### config.mk
export PLATFORM = ihp-sg13g2
export DESIGN_NAME = frame_receiver
export DESIGN_NICKNAME = d
export VERILOG_FILES = /design/src/rtl/frame_receiver.sv
export SDC_FILE = /design/constraint.sdc
export NUM_CORES = 1
export LEC_CHECK = 0
export ABC_AREA = 1
export BUFFER_PORTS_ARGS = -buffer_cell sg13g2_buf_2
export CAP_MARGIN = 10
export CORE_MARGIN = 35
export CORE_UTILIZATION = 49
export CTS_CLUSTER_SIZE = 5
export DETAILED_ROUTE_END_ITERATION = 8
export PLACE_DENSITY = 0.78
export SLEW_MARGIN = 10
export SYNTH_ARGS = -nofsm -noshare
export SYNTH_HDL_FRONTEND = slang
export SYNTH_SLANG_ARGS = --single-unit
### constraint.sdc
create_clock -name clk -period 3.2 [get_ports clk]
set_input_delay 0 -clock clk [delete_from_list [all_inputs] [get_ports clk]]
set_output_delay 0 -clock clk [all_outputs]
set_load 0.02 [all_outputs]
### src/rtl/frame_receiver.sv
`default_nettype none
//==============================================================================
// Module   : frame_receiver
// Brief    : Frame-ready triggered packetiser: header, size-limited data
//            pass-through, trailer with error flag, sequence and checksum.
// Revision : 1.0 - initial release
//==============================================================================
module frame_receiver #(
    parameter logic [15:0] HDR_MAGIC = 16'hA55A,
    parameter logic [15:0] TIMEOUT   = 16'd4096
) (
    input  logic        clk,
    input  logic        rst,
    input  logic        i_frame_ready,
    input  logic [15:0] i_frame_size,
    input  logic [31:0] i_in_data,
    input  logic        i_in_vld,
    output logic        o_in_rdy,
    output logic [31:0] o_pkt_data,
    output logic        o_pkt_vld,
    input  logic        i_pkt_rdy,
    output logic        o_pkt_sop,
    output logic        o_pkt_eop,
    output logic        o_busy,
    output logic [15:0] o_frame_cnt,
    output logic [7:0]  o_err_cnt
);

    localparam logic [1:0] S_IDLE    = 2'd0;
    localparam logic [1:0] S_HEADER  = 2'd1;
    localparam logic [1:0] S_DATA    = 2'd2;
    localparam logic [1:0] S_TRAILER = 2'd3;

    logic [1:0]  r_state;
    logic [1:0]  w_next_state;
    logic        r_ready_prev;
    logic [15:0] r_size;
    logic [15:0] r_remaining;
    logic [15:0] r_checksum;
    logic [15:0] r_tcnt;
    logic        r_err;
    logic [15:0] r_frame_cnt;
    logic [7:0]  r_err_cnt;

    logic        w_start;
    logic        w_overrun;
    logic        w_in_xfer;
    logic        w_pkt_xfer;
    logic        w_last_word;
    logic        w_timeout;
    logic [1:0]  w_err_inc;
    logic [8:0]  w_err_sum;
    logic [7:0]  w_err_cnt_next;

    assign w_start     = i_frame_ready & ~r_ready_prev;
    assign w_overrun   = w_start & (r_state != S_IDLE);
    assign w_in_xfer   = (r_state == S_DATA) & i_in_vld & o_in_rdy;
    assign w_pkt_xfer  = o_pkt_vld & i_pkt_rdy;
    assign w_last_word = w_in_xfer & (r_remaining == 16'd1);
    assign w_timeout   = (r_state == S_DATA) & ~i_in_vld & (r_tcnt == (TIMEOUT - 16'd1));

    // A timeout and an overrun may land in the same cycle; both are counted.
    assign w_err_inc      = {1'b0, w_timeout} + {1'b0, w_overrun};
    assign w_err_sum      = {1'b0, r_err_cnt} + {7'd0, w_err_inc};
    assign w_err_cnt_next = w_err_sum[8] ? 8'hFF : w_err_sum[7:0];

    always_ff @(posedge clk) begin
        if (rst) begin
            r_state <= S_IDLE;
        end else begin
            r_state <= w_next_state;
        end
    end

    always_comb begin
        w_next_state = r_state;
        case (r_state)
            S_IDLE: begin
                if (w_start) begin
                    w_next_state = S_HEADER;
                end
            end
            S_HEADER: begin
                if (w_pkt_xfer) begin
                    w_next_state = (r_size == 16'd0) ? S_TRAILER : S_DATA;
                end
            end
            S_DATA: begin
                if (w_last_word || w_timeout) begin
                    w_next_state = S_TRAILER;
                end
            end
            S_TRAILER: begin
                if (w_pkt_xfer) begin
                    w_next_state = S_IDLE;
                end
            end
            default: w_next_state = S_IDLE;
        endcase
    end

    always_comb begin
        o_in_rdy   = 1'b0;
        o_pkt_data = 32'd0;
        o_pkt_vld  = 1'b0;
        o_pkt_sop  = 1'b0;
        o_pkt_eop  = 1'b0;
        case (r_state)
            S_HEADER: begin
                o_pkt_vld  = 1'b1;
                o_pkt_sop  = 1'b1;
                o_pkt_data = {HDR_MAGIC, r_size};
            end
            S_DATA: begin
                o_pkt_vld  = i_in_vld;
                o_pkt_data = i_in_data;
                o_in_rdy   = i_pkt_rdy;
            end
            S_TRAILER: begin
                o_pkt_vld  = 1'b1;
                o_pkt_eop  = 1'b1;
                o_pkt_data = {r_err, r_frame_cnt[14:0], r_checksum};
            end
            default: begin
                o_pkt_vld = 1'b0;
            end
        endcase
    end

    // ready_prev resets high so a level already asserted at reset release is not a start.
    always_ff @(posedge clk) begin
        if (rst) begin
            r_ready_prev <= 1'b1;
            r_size       <= 16'd0;
            r_remaining  <= 16'd0;
            r_checksum   <= 16'd0;
            r_tcnt       <= 16'd0;
            r_err        <= 1'b0;
            r_frame_cnt  <= 16'd0;
            r_err_cnt    <= 8'd0;
        end else begin
            r_ready_prev <= i_frame_ready;
            r_err_cnt    <= w_err_cnt_next;

            if ((r_state == S_IDLE) && w_start) begin
                r_size      <= i_frame_size;
                r_remaining <= i_frame_size;
                r_checksum  <= 16'd0;
                r_tcnt      <= 16'd0;
                r_err       <= 1'b0;
            end

            if (w_in_xfer) begin
                r_remaining <= r_remaining - 16'd1;
                r_checksum  <= r_checksum + i_in_data[31:16] + i_in_data[15:0];
                r_tcnt      <= 16'd0;
            end else if ((r_state == S_DATA) && !i_in_vld) begin
                r_tcnt <= r_tcnt + 16'd1;
                if (w_timeout) begin
                    r_err <= 1'b1;
                end
            end else if (r_state == S_DATA) begin
                // Source is offering a word; only the host is stalling.
                r_tcnt <= 16'd0;
            end

            if ((r_state == S_TRAILER) && w_pkt_xfer) begin
                r_frame_cnt <= r_frame_cnt + 16'd1;
            end
        end
    end

    assign o_busy      = (r_state != S_IDLE);
    assign o_frame_cnt = r_frame_cnt;
    assign o_err_cnt   = r_err_cnt;

endmodule
`default_nettype wire

==> results_dict.tcl, run 1 <==
set metrics [dict create \
    syn_area_sq_mm 0.0108 \
    rows 38 \
    wirelength_mm 25.2 \
    hold_violations 0 \
    first_global_vias 5829 \
    violations "max-fanout violations" \
    drtPass1Iterations 4 \
    slew_headroom_pct 88.4 \
    nets 1131 \
    drv_fanout 1 \
    synth_most_common_cell "nand2_1" \
    crit_fanout 7 \
    clock_latency_ns 0.29 \
    clock_sinks 92 \
    cts_buffer_depth 2 \
    finalSetupViolCount 0 \
    finalClockSkew_ns 0.00446 \
    hp-class "input pin to flip-flop" \
    max_freq_ghz 0.460 \
    required_ns 3.37 \
    ir_drop_mv 9.80 \
    drtIter0Drc 342 \
    finalPower_uw 3790 \
    rsz0062_at_grt "false" \
    synth_area_leaders "dfrbpq_1, nand2_1, a21oi_1, o21ai_1, inv_1" \
    setup-tns-final_ns 0 \
    grt_max_degree 17 \
    drv_cap 0 \
    crit_arrival_ns 2.34 \
    pre_cts_ws_ns 1.06 \
    postCtsSetupBuffers 0 \
    avgSynthCellArea_sq_um 13.1 \
    grt_overflow 0 \
    grt_pass1_wl_mm 38.2 \
    cts_tree "built" \
    vias_per_cell 5.46 \
    worst_pin_slew_ns 0.292 \
    startpoint_type "flip-flop" \
    syn_to_final_growth_pct 25.5 \
    yosys_warnings 1 \
    wl_per_cell_um 23.4 \
    top_level_ports 114 \
    io_buffers 113 \
    die_w_um 219 \
    h-tree-depth 4 \
    ys_types 31 \
    outcome "complete, but fails checks" \
    initial_core_util_pct 50.7 \
    antenna_cells 0 \
    drive_above_1_share_pct 15.6 \
    clock-root-buffer "buf_8" \
    ys_ff_latch 92 \
    drt.antenna.violating_nets 0 \
    clk_pin_slew_ns 0.03 \
    synth_top_cell_by_area "dfrbpq_1" \
    hpwlAfterDp_mm 20.5 \
    fin_hold_ws_ns 0.0407 \
    min_period_ns 2.17 \
    place_congestion 0.564 \
    ys_top_cells_by_count "nand2_1, inv_1, dfrbpq_1" \
    grt_usage_pct 6.92 \
    timing.final.crit_share_pct 68.0 \
    antenna_found_initial 0 \
    nWellTaps 0 \
    crit_path_end_kind "flip-flop" \
    p_leak_uw 0.545 \
    slew_violations 0 \
    numCtsBuffers 17 \
    drc 0 \
    path_class "flip-flop to flip-flop" \
    synth_top_area_share_pct 41.7 \
    core_sq_mm 0.0213 \
    synth_ff_type "dfrbpq_1" \
    setup_ws_ns 1.03 \
    p_per_area_mw_per_mm2 279 \
    die_y_um 219 \
    synthCells 826 \
    vias 5892 \
    die_area_sq_mm 0.0478 \
    synth_seq_area_share_pct 41.7 \
]
[critical path, cell delays in order (launching register included)]
cell and delay, ns:
dfrbpq_1 0.20, inv_1 0.10, nor2_1 0.13, inv_2 0.10, nor2_2 0.15, nand2_1 0.11
nor2_2 0.11, xnor2_1 0.12, nor2b_1 0.08, a21oi_1 0.07, nor2_1 0.11, nand2_1 0.09
nor2_1 0.11, inv_1 0.05, nor2_1 0.09, and2_1 0.12, nand2_1 0.07, inv_1 0.06
nand2_2 0.10, a21oi_1 0.08
[what timing repair did]
action,in CTS,in global routing
hold endpoints to repair,36,0
hold buffers,21,0
gates resized for setup,0,0
endpoints found under the setup margin,0,0
[cells by family after synthesis]
group / count (synthesis) / share of synthesized area (%)
other cells: 1 / 0.0671
flops: 92 / 41.7
xor+xnor: 41 / 5.50
compound gates: 170 / 14.8
buf+inv: 131 / 8.14
simple gates: 391 / 29.8
[registers in the layout, summed over array words and instances, names as in the netlist]
signal        flops
o_frame_cnt      16
r_checksum       16
r_remaining      16
r_size           16
r_tcnt           16
o_err_cnt         8
r_state           2
r_err             1
r_ready_prev      1
[final timing paths]
check | start | to | slack, ns | cells after the start
worst min register to register | r_tcnt[1]$_SDFFE_PP0P_ | r_tcnt[1]$_SDFFE_PP0P_ | 0.31 | 2
worst max-delay path | r_state[1]$_SDFFE_PP0P_ | o_err_cnt[0]$_SDFF_PP0_ | 1.03 | 19
worst min-delay path | i_in_data[0] | r_checksum[0]$_SDFFE_PP0P_ | 0.04 | 5
worst max register to register | r_state[1]$_SDFFE_PP0P_ | o_err_cnt[0]$_SDFF_PP0_ | 1.03 | 19
[per-layer routing]
layer	vias up	wire, um	GRT usage [%]
Metal5	-	40	0
Metal4	4	737	0.0985
Metal3	121	11300	11.5
Metal2	2599	13200	16.6
Metal1	3168	-	-
[layout by cell type, fill, tap and decap left out, types with 4 or more instances in the layout]
| cell type | n |
|---|---|
| a221oi_1 | 5 |
| o21ai_1 | 69 |
| buf_16 | 16 |
| dlygate4sd3_1 | 21 |
| xnor2_1 | 24 |
| and2_1 | 5 |
| nor2b_1 | 21 |
| buf_1 | 39 |
| nand4_1 | 4 |
| nor3_1 | 34 |
| tiehi | 92 |
| nand2_2 | 20 |
| nor2_1 | 68 |
| nand2_1 | 169 |
| xor2_1 | 17 |
| nor4_1 | 6 |
| buf_2 | 113 |
| nand2b_1 | 11 |
| a22oi_1 | 12 |
| a21oi_1 | 82 |
| dfrbpq_1 | 92 |
| nor2_2 | 9 |
| nand3b_1 | 4 |
| inv_1 | 98 |
| inv_2 | 5 |
| nand3_1 | 35 |
[cell type report]
class,instances,area [sq um]
Timing Repair Buffer,173,1650
Clock buffer,17,749
Sequential cell,92,4510
Inverter,100,559
Multi-Input combinational cell,602,5420
Tie cell,92,668
Fill cell,1178,7730
Clock inverter,4,21.8
[where the power goes]
part           internal, uW  switching (uW)
combinational           328             661
clock                   751             354
sequential             1650            39.0
total                  2730            1050
[stage by stage]
stage / area [sq um] / std cells / utilization [%]
6_report: 13600 / 1080 / 63.7
5_1_grt: 13600 / 1080 / 63.7
4_1_cts: 13600 / 1080 / 63.7
3_5_place_dp: 12500 / 1038 / 58.5
3_3_place_gp: 12500 / 1038 / 58.5
2_1_floorplan: 11500 / 917 / -
Power figures use the tool's default switching activity.
==> inputs of run 2 (changes only) <==
--- a/config.mk
+++ b/config.mk
@@ -12,7 +12,7 @@
 export CORE_UTILIZATION = 49
 export CTS_CLUSTER_SIZE = 5
 export DETAILED_ROUTE_END_ITERATION = 8
-export PLACE_DENSITY = 0.78
+export PLACE_DENSITY = 0.81
 export SLEW_MARGIN = 10
 export SYNTH_ARGS = -nofsm -noshare
 export SYNTH_HDL_FRONTEND = slang
==> constraint.sdc (replaced) <==
create_clock -name clk -period 1.8 [get_ports clk]
set_input_delay 0 -clock clk [delete_from_list [all_inputs] [get_ports clk]]
set_output_delay 0 -clock clk [all_outputs]
set_load 0.02 [all_outputs]
==> results_dict.tcl, run 2 (synthesized netlist as in run 1, its figures left out) <==
set metrics [dict create \
    outcome "complete, but fails checks" \
    violations "max-fanout violations, negative setup slack" \
    antenna_cells 0 \
    clock_sinks 92 \
    hpwlAfterDp_mm 21.1 \
    metal2Wirelength_mm 14.2 \
    die_y_um 219 \
    metal4_length_mm 1.99 \
    timing.final.crit_share_pct 115 \
    stdcell_count 1172 \
    h-tree-depth 4 \
    cts_tree "built" \
    drc 0 \
    grt_overflow 0 \
    fillers 1071 \
    grt_max_degree 17 \
    slowest_delay_ns 0.20 \
    first_global_vias 6176 \
    crit_fanout 4 \
    clock_latency_ns 0.30 \
    routed.top_layer "Metal5" \
    grt_usage_pct 7.43 \
    crit_top_cell "nand2_2" \
    rows 38 \
    placed_cells_incl_taps 1071 \
    final_common_cell "nand2_1" \
    p_leak_uw 0.521 \
    place_congestion 0.542 \
    initial_core_util_pct 50.7 \
    rsz0062_at_grt "true" \
    hold_violations 0 \
    drv_fanout 1 \
    grt_pass1_wl_mm 41.2 \
    cpMaxStageDelayCell "dfrbpq_2" \
    pre_cts_ws_ns -0.0410 \
    io_buffers 113 \
    path_class "flip-flop to flip-flop" \
    core_sq_mm 0.0213 \
    vias_per_cell 5.54 \
    required_ns 1.97 \
    wl_metal3_mm 11.7 \
    nets 1223 \
    antenna_found_initial 0 \
    startpoint_type "flip-flop" \
    wirelength_mm 27.9 \
    ir_drop_mv 7.02 \
    max_freq_ghz 0.483 \
    setup_ws_ns -0.271 \
    nWellTaps 0 \
    worst_pin_slew_ns 0.267 \
    cts_buffer_depth 2 \
    wl_per_cell_um 23.8 \
    die_w_um 219 \
    min_period_ns 2.07 \
    slew_headroom_pct 89.4 \
    drive_above_1_share_pct 17.7 \
    clock-root-buffer "buf_8" \
    clk_pin_slew_ns 0.03 \
    layout.cells.most_common_list "nand2_1, buf_1, buf_2" \
    drtIter0Drc 411 \
    top_level_ports 114 \
    numCtsBuffers 17 \
    slew_violations 0 \
    drtPass1Iterations 5 \
    syn_to_final_growth_pct 32.9 \
    drv_cap 0 \
    crit_arrival_ns 2.25 \
    crit_path_end_kind "flip-flop" \
    finalSetupViolCount 11 \
    p_per_area_mw_per_mm2 482 \
    finalClockSkew_ns 0.00651 \
    vias 6493 \
    drt.antenna.violating_nets 0 \
    hp-class "input pin to flip-flop" \
    die_area_sq_mm 0.0478 \
]
[run 2: critical path: cells and delay by family (launching register included)]
family	cells	cell delay, ns
buf+inv	4	0.35
simple gates	18	1.01
flops	1	0.20
compound gates	4	0.38
[run 2: path summary, 6_finish.rpt]
| kind | start | endpoint | slack [ns] | cells after the start |
|---|---|---|---|---|
| setup / recovery | r_checksum[1]$_SDFFE_PP0P_ | r_checksum[15]$_SDFFE_PP0P_ | -0.27 | 26 |
| hold reg to reg | r_tcnt[1]$_SDFFE_PP0P_ | r_tcnt[1]$_SDFFE_PP0P_ | 0.29 | 2 |
| setup reg to reg | r_checksum[1]$_SDFFE_PP0P_ | r_checksum[15]$_SDFFE_PP0P_ | -0.27 | 26 |
| hold / removal | i_in_data[0] | r_checksum[0]$_SDFFE_PP0P_ | 0.03 | 5 |
[run 2: report_power, final]
group / switching, uW / total (uW) / internal, uW
clock network: 637 / 1970 / 1340
logic: 1270 / 1940 / 666
registers: 66.7 / 3010 / 2940
[run 2: area by class of cell]
type	count	area (sq um)	share of cell area (%)
Multi-Input combinational cell	602	5540	38.5
Sequential cell	92	4520	31.4
Timing Repair Buffer	265	2310	16.1
Clock buffer	17	749	5.22
Tie cell	92	668	4.65
Inverter	100	562	3.92
Clock inverter	4	21.8	0.152
[run 2: routing by layer]
layer   vias up  global-route usage (%)
Metal2     2849                    18.7
Metal4        6                   0.152
Metal5        -                       0
Metal3      293                    11.6
Metal1     3345                       -
[run 2: stage by stage]
stage | hold slack (ns) | util (%) | power [uW] | cell area [sq um] | setup TNS, ns
6_report | 0.0272 | 67.4 | 6920 | 14400 | -1.97
5_1_grt | 0.0221 | 67.4 | 7210 | 14400 | -4.26
2_1_floorplan | 0.0989 | - | 4160 | 11500 | 0
3_3_place_gp | 0.182 | 59.6 | 4790 | 12700 | 0
4_1_cts | 0.000418 | 66.1 | 6860 | 14100 | 0
3_5_place_dp | 0.184 | 59.6 | 4810 | 12700 | -0.205
[run 2: what timing repair did]
action / CTS / global route
gates resized for setup: 6 / 29
endpoints found under the setup margin: 8 / 27
setup buffers: 38 / 34
hold buffers: 19 / 0
pin swaps: 7 / 29
hold endpoints to repair: 31 / 0
==> inputs of run 3 (changes only) <==
--- a/config.mk
+++ b/config.mk
@@ -5,14 +5,14 @@
 export SDC_FILE = /design/constraint.sdc
 export NUM_CORES = 1
 export LEC_CHECK = 0
-export ABC_AREA = 1
 export BUFFER_PORTS_ARGS = -buffer_cell sg13g2_buf_2
 export CAP_MARGIN = 10
 export CORE_MARGIN = 35
-export CORE_UTILIZATION = 49
+export CORE_UTILIZATION = 40
 export CTS_CLUSTER_SIZE = 5
 export DETAILED_ROUTE_END_ITERATION = 8
-export PLACE_DENSITY = 0.81
+export GPL_TIMING_DRIVEN = 0
+export PLACE_DENSITY = 0.68
 export SLEW_MARGIN = 10
 export SYNTH_ARGS = -nofsm -noshare
 export SYNTH_HDL_FRONTEND = slang
==> results_dict.tcl, run 3 <==
set metrics [dict create \
    outcome "complete, but fails checks" \
    violations "max-fanout violations, negative setup slack" \
    place_congestion 0.547 \
    final_common_cell "buf_1" \
    first_global_vias 7709 \
    r2r-end "r_checksum[14]$_SDFFE_PP0P_" \
    ys_types 35 \
    nWellTaps 0 \
    grt_pass1_wl_mm 55.2 \
    hold_violations 0 \
    synth_top_area_share_pct 35.1 \
    numCtsBuffers 17 \
    drv_cap 0 \
    antenna_found_initial 0 \
    finalPower_uw 5850 \
    crit_path_start "r_checksum[3]$_SDFFE_PP0P_" \
    yosys_warnings 1 \
    drive_above_1_share_pct 17.3 \
    grt_overflow 0 \
    layout.cells.most_common_list "buf_1, buf_2, nand2_1" \
    final_cell_area_sq_mm 0.0168 \
    max_freq_ghz 0.441 \
    switchingPower_uw 1270 \
    drc 0 \
    fillers 1857 \
    ff2ff_path_depth 15 \
    metal2Wirelength_mm 19.4 \
    die_area_sq_mm 0.0621 \
    crit_path_end_kind "flip-flop" \
    switching_share_pct 21.8 \
    path_class "flip-flop to flip-flop" \
    p_leak_uw 0.978 \
    setup_ws_ns -0.469 \
    h-tree-depth 4 \
    min_period_ns 2.27 \
    syn_to_final_growth_pct 30.4 \
    clock_latency_ns 0.30 \
    synth_ff_type "dfrbpq_1" \
    timing.final.crit_share_pct 126 \
    die_y_um 249 \
    core_sq_mm 0.0311 \
    synth_most_common_cell "nand2_1" \
    finalClockSkew_ns 0.00428 \
    slew_headroom_pct 81.4 \
    ys_top_cells_by_count "nand2_1, a21oi_1, nor2_1" \
    cts_tree "built" \
    avgSynthCellArea_sq_um 13.4 \
    vias 7813 \
    vias_per_cell 6.01 \
    clock_sinks 92 \
    ir_drop_mv 7.82 \
    synthCells 959 \
    drt.antenna.violating_nets 0 \
    finalSetupViolCount 8 \
    clock-root-buffer "buf_8" \
    hp-class "input pin to flip-flop" \
    wl_per_cell_um 28.9 \
    top_level_ports 114 \
    fin_util_pct 53.9 \
    clkPwrFrac_pct 34.0 \
    crit_arrival_ns 2.45 \
    grt_max_degree 17 \
    required_ns 1.98 \
    slew_violations 0 \
    nets 1351 \
    setup-tns-final_ns -2.19 \
    p_per_area_mw_per_mm2 349 \
    synth_seq_area_share_pct 35.1 \
    comb_power_share_pct 17.2 \
    crit_fanout 5 \
    place_area_sq_mm 0.0147 \
    syn_area_sq_mm 0.0129 \
    rows 46 \
    clk_pin_slew_ns 0.03 \
    crit_end "r_checksum[14]$_SDFFE_PP0P_" \
    rrSetupSlack_ns -0.47 \
    worst_pin_slew_ns 0.467 \
    wirelength_mm 37.6 \
    drv_fanout 1 \
    metal4_length_mm 1.88 \
    wl_metal3_mm 16.3 \
    drtPass1Iterations 4 \
    rsz0062_at_grt "true" \
    antenna_cells 0 \
    die_w_um 249 \
    io_buffers 95 \
    internal-power_uw 4580 \
    drtIter0Drc 499 \
    synth_area_leaders "dfrbpq_1, a21oi_1, nand2_1, xnor2_1, nor2_1" \
    ys_ff_latch 92 \
    initial_core_util_pct 41.3 \
    hpwlAfterDp_mm 29.3 \
    pwr-share-seq_pct 48.8 \
    grt_usage_pct 7.83 \
    reg2reg_from "r_checksum[3]$_SDFFE_PP0P_" \
    hold_path_depth 4 \
    cts_buffer_depth 2 \
    startpoint_type "flip-flop" \
    synth_top_cell_by_area "dfrbpq_1" \
]
-- run 3: kinds of logic after synthesis --
family	share of synthesized area, %
and+or+nand+nor	26.2
AOI/OAI and AO/OA	18.4
buffers and inverters	7.76
DFF	35.1
xor gates and xnor gates	9.37
muxes	3.11
other	0.0565
-- run 3: power by group through the flow --
| stage | registers, uW | logic, uW | clock network (uW) |
|---|---|---|---|
| after detailed placement | 2870 | 873 | 0 |
| final | 2860 | 1010 | 1990 |
| after global routing | 2860 | 1090 | 2080 |
| after global placement | 2870 | 831 | 0 |
| after floorplan | 2860 | 591 | 0 |
| after CTS | 2850 | 951 | 2010 |
-- run 3: metrics by stage --
step                      std cells  hold slack [ns]  setup WS, ns
after floorplan                1050            0.106        -0.139
after global placement         1145            0.198        -0.413
after detailed placement       1189            0.199        -0.629
after CTS                      1280           0.0164        -0.400
after global routing           1300           0.0662        -0.551
final                          1300           0.0365        -0.469
-- run 3: final cells by class --
cell class | instances | area (sq um) | area share [%]
multi-input cells | 731 | 7590 | 45.3
repair buffers | 242 | 2300 | 13.7
clock inverters | 4 | 21.8 | 0.130
clock buffers | 17 | 749 | 4.47
plain buffers | 76 | 650 | 3.87
inverters | 46 | 250 | 1.49
tie cells | 92 | 668 | 3.98
flip-flops and latches | 92 | 4530 | 27.0
-- run 3: worst min-delay path by stage --
stage,start,endpoint,slack (ns)
5_1_grt,i_in_data[0],r_checksum[0]$_SDFFE_PP0P_,0.07
2_1_floorplan,i_frame_size[10],r_size[10]$_SDFFE_PP0P_,0.11
3_5_place_dp,i_frame_size[14],r_size[14]$_SDFFE_PP0P_,0.20
6_report,rst,r_checksum[15]$_SDFFE_PP0P_,0.04
4_1_cts,rst,r_checksum[15]$_SDFFE_PP0P_,0.02
3_3_place_gp,i_frame_size[14],r_size[14]$_SDFFE_PP0P_,0.20
-- run 3: critical path, cell delays in order, from the launching register on --
cell and delay (ns):
dfrbpq_2 0.21, a21o_1 0.09, nand2b_1 0.12, buf_1 0.10, a22oi_1 0.09, a21oi_1 0.08, or3_1 0.21, buf_8 0.10
a21o_1 0.13, a221oi_1 0.18, buf_4 0.15, buf_1 0.08, nor4_2 0.05, nor4_2 0.24, a21oi_1 0.12, or4_1 0.21
-- run 3: timing repair --
| item | CTS | global route |
|---|---|---|
| hold buffers | 19 | 0 |
| setup buffers | 59 | 33 |
| pin swaps | 43 | 48 |
| setup endpoints to repair | 37 | 42 |
| endpoints found under the hold margin | 36 | 0 |
| gates resized for setup | 46 | 57 |
-- run 3: per-layer routing --
metal	track usage, %	up-vias	share of wire, %
Metal1	-	3943	-
Metal2	19.6	3596	52
Metal3	12.2	268	43
Metal4	0.270	6	5.0
Metal5	0	-	0.032
